File: config.mk
export PLATFORM = ihp-sg13g2
export DESIGN_NAME = uart_trans_cfg
export DESIGN_NICKNAME = d
export VERILOG_FILES = /design/src/rtl/uart_trans_cfg.sv
export SDC_FILE = /design/constraint.sdc
export NUM_CORES = 1
export LEC_CHECK = 0
export BUFFER_PORTS_ARGS = -buffer_cell sg13g2_buf_4
export CAP_MARGIN = 20
export CORE_AREA = 20 20 85 88
export DETAILED_ROUTE_END_ITERATION = 7
export DIE_AREA = 0 0 105 108
export PLACE_DENSITY = 0.91
export REMOVE_ABC_BUFFERS = 1
export SLEW_MARGIN = 25
export SYNTH_ARGS = -nofsm -noshare
export SYNTH_HDL_FRONTEND = slang
export SYNTH_SLANG_ARGS = --single-unit
File: constraint.sdc
create_clock -name clk -period 2 [get_ports clk]
set_input_delay 0.1 -clock clk [delete_from_list [all_inputs] [get_ports clk]]
set_output_delay 0.1 -clock clk [all_outputs]
set_load 0.01 [all_outputs]
File: src/rtl/uart_trans_cfg.sv
// Run-time configurable UART transmitter: 5-8 data bits, optional parity, 1/2 stop bits.
// Define UART_TX_PARITY_EN to build the parity stage; otherwise parity_mode is ignored.
module uart_trans_cfg #(
    parameter int DATA_BITS  = 8,
    parameter int OVERSAMPLE = 16
) (
    input  logic                 clk,
    input  logic                 reset,
    input  logic                 s_tick,
    input  logic                 tx_start,
    input  logic [DATA_BITS-1:0] din,
    input  logic [1:0]           data_len,
    input  logic [1:0]           parity_mode,
    input  logic                 stop2,
    output logic                 tx,
    output logic                 tx_ack,
    output logic                 tx_busy,
    output logic                 tx_done_tick
);

    localparam int SW = $clog2(OVERSAMPLE);
    localparam logic [SW-1:0] SLast = SW'(OVERSAMPLE - 1);

    typedef enum logic [2:0] {
        StIdle,
        StStart,
        StData,
`ifdef UART_TX_PARITY_EN
        StParity,
`endif
        StStop
    } stateType;

    stateType             state;
    logic [SW-1:0]        sCnt;
    logic [2:0]           nCnt;
    logic [DATA_BITS-1:0] shiftReg;
    logic [DATA_BITS-1:0] shiftNext;
    logic [1:0]           lenQ;
    logic                 stop2Q;

    logic bitEnd;
    logic lastData;
    logic finalStop;
    logic accept;

`ifdef UART_TX_PARITY_EN
    logic [DATA_BITS-1:0] dinQ;
    logic [1:0]           parQ;
    logic                 parityBit;
    logic                 parityOn;

    always_comb begin
        parityBit = 1'b0;
        for (int i = 0; i < DATA_BITS; i++) begin
            if (i < int'(lenQ) + 5) begin
                parityBit = parityBit ^ dinQ[i];
            end
        end
        if (parQ == 2'b10) begin
            parityBit = ~parityBit;
        end
    end

    assign parityOn = (parQ == 2'b01) || (parQ == 2'b10);
`else
    logic unusedParityMode;
    assign unusedParityMode = ^parity_mode;
`endif

    assign shiftNext = shiftReg >> 1;
    assign bitEnd    = s_tick && (sCnt == SLast);
    assign lastData  = (nCnt == (3'(lenQ) + 3'd4));
    // nCnt counts completed stop bits, so the last one is at index stop2Q
    assign finalStop = (state == StStop) && bitEnd && (nCnt == {2'b00, stop2Q});
    assign accept    = tx_start && ((state == StIdle) || finalStop);

    always_ff @(posedge clk) begin
        if (!reset) begin
            state        <= StIdle;
            sCnt         <= '0;
            nCnt         <= '0;
            shiftReg     <= '0;
            lenQ         <= '0;
            stop2Q       <= 1'b0;
            tx           <= 1'b1;
            tx_ack       <= 1'b0;
            tx_busy      <= 1'b0;
            tx_done_tick <= 1'b0;
`ifdef UART_TX_PARITY_EN
            dinQ         <= '0;
            parQ         <= '0;
`endif
        end else begin
            tx_ack       <= 1'b0;
            tx_done_tick <= 1'b0;
            if (accept) begin
                state        <= StStart;
                sCnt         <= '0;
                nCnt         <= '0;
                shiftReg     <= din;
                lenQ         <= data_len;
                stop2Q       <= stop2;
                tx           <= 1'b0;
                tx_ack       <= 1'b1;
                tx_busy      <= 1'b1;
                tx_done_tick <= finalStop;
`ifdef UART_TX_PARITY_EN
                dinQ         <= din;
                parQ         <= parity_mode;
`endif
            end else if (finalStop) begin
                state        <= StIdle;
                sCnt         <= '0;
                nCnt         <= '0;
                tx           <= 1'b1;
                tx_busy      <= 1'b0;
                tx_done_tick <= 1'b1;
            end else if (s_tick && (state != StIdle)) begin
                if (!bitEnd) begin
                    sCnt <= sCnt + 1'b1;
                end else begin
                    sCnt <= '0;
                    case (state)
                        StStart: begin
                            state <= StData;
                            nCnt  <= '0;
                            tx    <= shiftReg[0];
                        end
                        StData: begin
                            shiftReg <= shiftNext;
                            if (lastData) begin
                                nCnt <= '0;
`ifdef UART_TX_PARITY_EN
                                if (parityOn) begin
                                    state <= StParity;
                                    tx    <= parityBit;
                                end else begin
                                    state <= StStop;
                                    tx    <= 1'b1;
                                end
`else
                                state <= StStop;
                                tx    <= 1'b1;
`endif
                            end else begin
                                nCnt <= nCnt + 3'd1;
                                tx   <= shiftNext[0];
                            end
                        end
`ifdef UART_TX_PARITY_EN
                        StParity: begin
                            state <= StStop;
                            nCnt  <= '0;
                            tx    <= 1'b1;
                        end
`endif
                        StStop: begin
                            nCnt <= nCnt + 3'd1;
                            tx   <= 1'b1;
                        end
                        default: begin
                            state <= StIdle;
                            tx    <= 1'b1;
                        end
                    endcase
                end
            end
        end
    end

endmodule

=== Word-level counts from Yosys, hierarchy flattened ===
Cells that the tools add are included.
Widths: inputs -> output; s select.

* Output and inout bits: 4
* Flip-flop bits (word level): 25

* Bitwise gates (word level): 2
* Reduce and logical (&&, ||, !) cells: 21
* Mux-type cells: 25
* Eq/ne operators: 10
* Add/subtract/negate cells: 3

{| class="wikitable"
|+ Operator list
! operator !! count
|-
| $mux 8 || 5
|-
| $pmux 3 s3 || 2
|-
| $mux 1 || 14
|-
| $reduce_and 4->1 || 3
|-
| $reduce_bool 3->1 || 4
|-
| $reduce_bool 2->1 || 4
|-
| $eq 3x2->1 const B || 2
|-
| $mux 3 || 2
|-
| $logic_and 1x1->1 || 5
|-
| $add 4x1->4 const B || 1
|-
| $eq 4x4->1 const B || 1
|-
| $mux 4 || 1
|-
| $ne 4x4->1 const B || 1
|-
| $add 2x3->3 const B || 1
|-
| $add 3x1->3 const B || 1
|-
| $eq 3x1->1 || 1
|-
| $eq 3x1->1 const B || 1
|-
| $eq 3x3->1 || 1
|-
| $logic_not 3->1 || 1
|-
| $ne 3x3->1 const B || 1
|-
| $reduce_and 3->1 || 1
|-
| $reduce_or 3->1 || 1
|-
| $ne 2x1->1 const B || 1
|-
| $ne 2x2->1 const B || 1
|-
| 4 further kinds || 5
|}

=== Longest topological paths before layout ===
* Word-level depth: 8
* Depth in mapped cells: 9
* Depth with buffers taken out: 5

=== Worst setup path after synthesis ===
OpenSTA, ideal clock, no wires.

* Path type: register -> register
* Start: reg sCnt[1]
* End: reg shiftReg[2]
* Slack: 0.747 ns
* Arrival time: 1.114 ns
* Cell stages (with the launch flop): 10
* Library setup time: 0.138 ns
* Path through: dfrbpq_1 -> and4_1 -> buf_8 -> and2_1 -> buf_4 -> nand4_1 -> buf_4 -> and2_1 -> buf_4 -> a221oi_1

* Word-level cells in the longest chain between the ends: 8
* Elaborated cells between the ends (all ways): 12

{| class="wikitable"
|+ RTL lines
! element !! line !! text
|-
| start, declared || 35 || <nowiki>logic [SW-1:0] sCnt;</nowiki>
|-
| start signal, assigned || 121 || <nowiki>sCnt <= sCnt + 1'b1;</nowiki>
|-
| $eq 4x4->1 * || 72 || <nowiki>assign bitEnd = s_tick && (sCnt == SLast);</nowiki>
|-
| $logic_and 1x1->1 * || 72 ||
|-
| $logic_and 1x1->1 (2 in a row) || 75 || <nowiki>assign finalStop = (state == StStop) && bitEnd && (nCnt == {2'b00, stop2Q});</nowiki>
|-
| $logic_or 1x1->1 || 76 || <nowiki>assign accept = tx_start && ((state == StIdle) || finalStop);</nowiki>
|-
| $logic_and 1x1->1 || 76 ||
|-
| $ne 2x1->1 (no line) / $reduce_bool 2->1 (equally long branches) || -- ||
|-
| $reduce_and 4->1 (no line) || -- ||
|-
| end signal, assigned || 101 || <nowiki>shiftReg <= din;</nowiki>
|-
| end signal, assigned || 131 || <nowiki>shiftReg <= shiftNext;</nowiki>
|-
| end, declared || 37 || <nowiki>logic [DATA_BITS-1:0] shiftReg;</nowiki>
|}

Mark *: on every way between the ends. The rest lies on a longest branch, timed or not.
A chain may end at the register's enable or synchronous reset.

=== Worst setup path in the final report ===
* Start: reg sCnt[1]
* End: reg shiftReg[5]

The elaborated chain is that of the path after synthesis.

==> summary.txt <==
Run status
  – Status: completed

Global routing
  – Initial antenna violation count: 0
  – Global-route wire length before repair: 6.732 mm
  – Total gr overflow: 0
  – Largest net degree at the start of global routing: 9
  – Total Routing Usage GR: 5.315%
  – Vias in the first global route: 1,102

Timing
  – Final Critical Period: 1.489 ns
  – Max Fclk: 671.7 MHz
  – Worst-Margin Slew: 0.2339 ns
  – Pins over their fanout limit: 0
  – Setup TNS: 0 ns
  – Final Max Tran Viols: 0
  – Final Cycle Share: 74.44%
  – RSZ-0062 raised after global routing: no
  – Final hold vios: 0
  – Max_slew headroom: 90.67%
  – Clk_skew: 0.004953 ns
  – Worst setup margin: 0.5112 ns
  – Final setup violation count: 0

Routing
  – 1st-pass router iterations: 4
  – Iter 0 DRT Violations: 122
  – Vias: 1,158
  – DRC: 0
  – Metal2 Routed Length: 2.233 mm
  – DRT Wirelength: 4.055 mm
  – Metal4 wire len: 177 µm
  – Metal3 routed WL: 1.644 mm
  – Vias/cell: 5.733
  – Wire per inst: 20.07 µm
  – Final ANT Viol Nets: 0

Clock tree
  – Post-CTS Hold Buffers: 0
  – CTS max path bufs: 2
  – CTS Root Cell: buf_2
  – CTS tree: built
  – Clock transition at the registers of the reported paths: 0.07 ns
  – Post-cts sizing count: 0
  – Worst skew pair latency: 0.20 ns
  – H-Tree Depth: 2
  – Number of clock sinks: 24
  – Num CTS Buffers: 5
  – Setup Fix Bufs, Post-CTS: 0

Floorplanning
  – IO Pins: 21
  – # rows: 17
  – Core area: 0.004164 mm²
  – Initial core utilization: 59.17%
  – Tapcell Cnt: 0
  – Die H: 108 µm
  – Die footprint: 0.01134 mm²
  – Die W: 105 µm

Logic synthesis
  – Synthesized area: 0.002464 mm²
  – Synth top area share: 47.73%
  – Synth area leaders: dfrbpq_1, nand2_1, nor2_1
  – FF+latch count, synth: 24
  – Synth unique cells: 28
  – Yosys Warn Count: 1
  – Sequential-to-total area share from yosys stat: 47.73%
  – Avg Cell Area, Syn: 15.50 µm²
  – Post-synthesis cell type with the largest combined area: dfrbpq_1
  – Synth Instances: 159

Finish
  – Antenna diodes: 0
  – Non-Filler Instances: 202
  – Fin area: 0.002850 mm²
  – Layout Nets: 221
  – Most frequent cells in the layout: dfrbpq_1, tiehi, nand2_1
  – Share of layout cells above drive strength 1: 12.87%
  – Layout Utilization: 68.45%
  – Layout area overhead: 15.68%

Pwr
  – NetSw: 150.1 µW
  – Cell internal pwr: 755.1 µW
  – Clk pwr share: 16.0%
  – Combinational fraction of design power: 9.5%
  – Leak: 97.81 nW
  – VDD IR-drop max: 2.302 mV
  – Power per standard cell area: 317.6 mW/mm²
  – Sw frac: 16.58%
  – Sequential Power Share: 74.5%

Placed design
  – Placed Instances: 197
  – Post-DP HPWL: 3.257 mm
  – Place WS: 0.5514 ns
  – RePlAce Congestion: 0.4904
  – Buffers added on ports: 18
  – Cell Area, Placed: 0.002805 mm²

Worst setup path
  – Critical path type: reg -> reg
  – CP Cell Sequence: and4_1 -> and2_1 -> nand4_1 -> buf_1 -> and2_1 -> a221oi_1
  – Arrival @ worst endpoint: 1.54 ns
  – Slowest stage delay, CP: 0.27 ns
  – Crit-path slowest cell: and4_1
  – WP data required: 2.06 ns
  – CP Capture Type: flip-flop
  – Most frequent CP cell: and2_1
  – CP startpoint kind: flip-flop
  – CP max FO: 8

Run
  – # Max-Cap Violations: 0

Min path
  – HP Class: in -> reg
power by group through the flow:
stage	combinational [mW]	clock [mW]	sequential (mW)
2_1_floorplan	0.0472	0	0.687
3_3_place_gp	0.0815	0	0.686
3_5_place_dp	0.0845	0	0.687
4_1_cts	0.0849	0.151	0.674
5_1_grt	0.0961	0.165	0.674
6_report	0.0859	0.145	0.675
critical path: cells and delay by family, from the launching register on:
kind / cells / cell delay, ns
compound gates: 1 / 0.18
buf+inv: 1 / 0.16
flops: 1 / 0.22
simple gates: 4 / 0.78
final timing paths:
| kind | from | end | slack (ns) | depth (start not counted) |
|---|---|---|---|---|
| max | sCnt[1]$_SDFFE_PP0P_ | shiftReg[5]$_SDFFE_PN0P_ | 0.51 | 6 |
| min | reset | state[0]$_SDFFE_PN0P_ | 0.06 | 2 |
| max reg2reg | sCnt[1]$_SDFFE_PP0P_ | shiftReg[5]$_SDFFE_PN0P_ | 0.51 | 6 |
| min reg2reg | shiftReg[0]$_SDFFE_PN0P_ | shiftReg[0]$_SDFFE_PN0P_ | 0.32 | 2 |
cells in the mapped netlist (all sizes together):
cell type	n
dfrbpq	24
nand2	20
nor2	18
inv	12
a21oi	11
a22oi	11
buf	11
o21ai	8
a221oi	7
and2	7
nand3	6
xor2	5
nor2b	3
nor3	3
nor4	3
a21o	2
nand4	2
and3	1
and4	1
nand2b	1
or2	1
tiehi	1
xnor2	1
metrics by stage:
stage,hold WS [ns],power [mW]
3_5_place_dp,0.2760,0.7714
4_1_cts,0.05685,0.9102
2_1_floorplan,0.1905,0.7339
3_3_place_gp,0.2704,0.7679
6_report,0.06499,0.9053
5_1_grt,0.04142,0.9353
registers in the layout, indices dropped and copies added (netlist names):
signal / flops
nCnt: 3
shiftReg: 8
tx_done_tick: 1
stop2Q: 1
tx_busy: 1
tx_ack: 1
lenQ: 2
tx: 1
sCnt: 4
state: 2
final cells by class:
type,count,area (µm²)
Multi-Input combinational cell,111,1070
Fill cell,201,1314
Tie cell,24,174.2
Sequential cell,24,1176
Inverter,12,65.32
Clock buffer,5,45.36
Timing Repair Buffer,26,319.3
routing by layer:
| metal | GRT usage [%] | share of wire, % | vias to the layer above |
|---|---|---|---|
| Metal5 | 0 | 0 | - |
| Metal4 | 0 | 4.4 | 0 |
| Metal3 | 7.448 | 41 | 41 |
| Metal2 | 14.62 | 55 | 490 |
| Metal1 | - | - | 627 |
cell families after synthesis:
group | Yosys count | share of synthesized area (%)
other cells | 1 | 0.2946
buf+inv | 23 | 8.543
simple gates | 66 | 22.91
flops | 24 | 47.73
xor+xnor | 6 | 3.535
compound gates | 39 | 17.00
No activity file was read; power rests on OpenSTA's default activity.
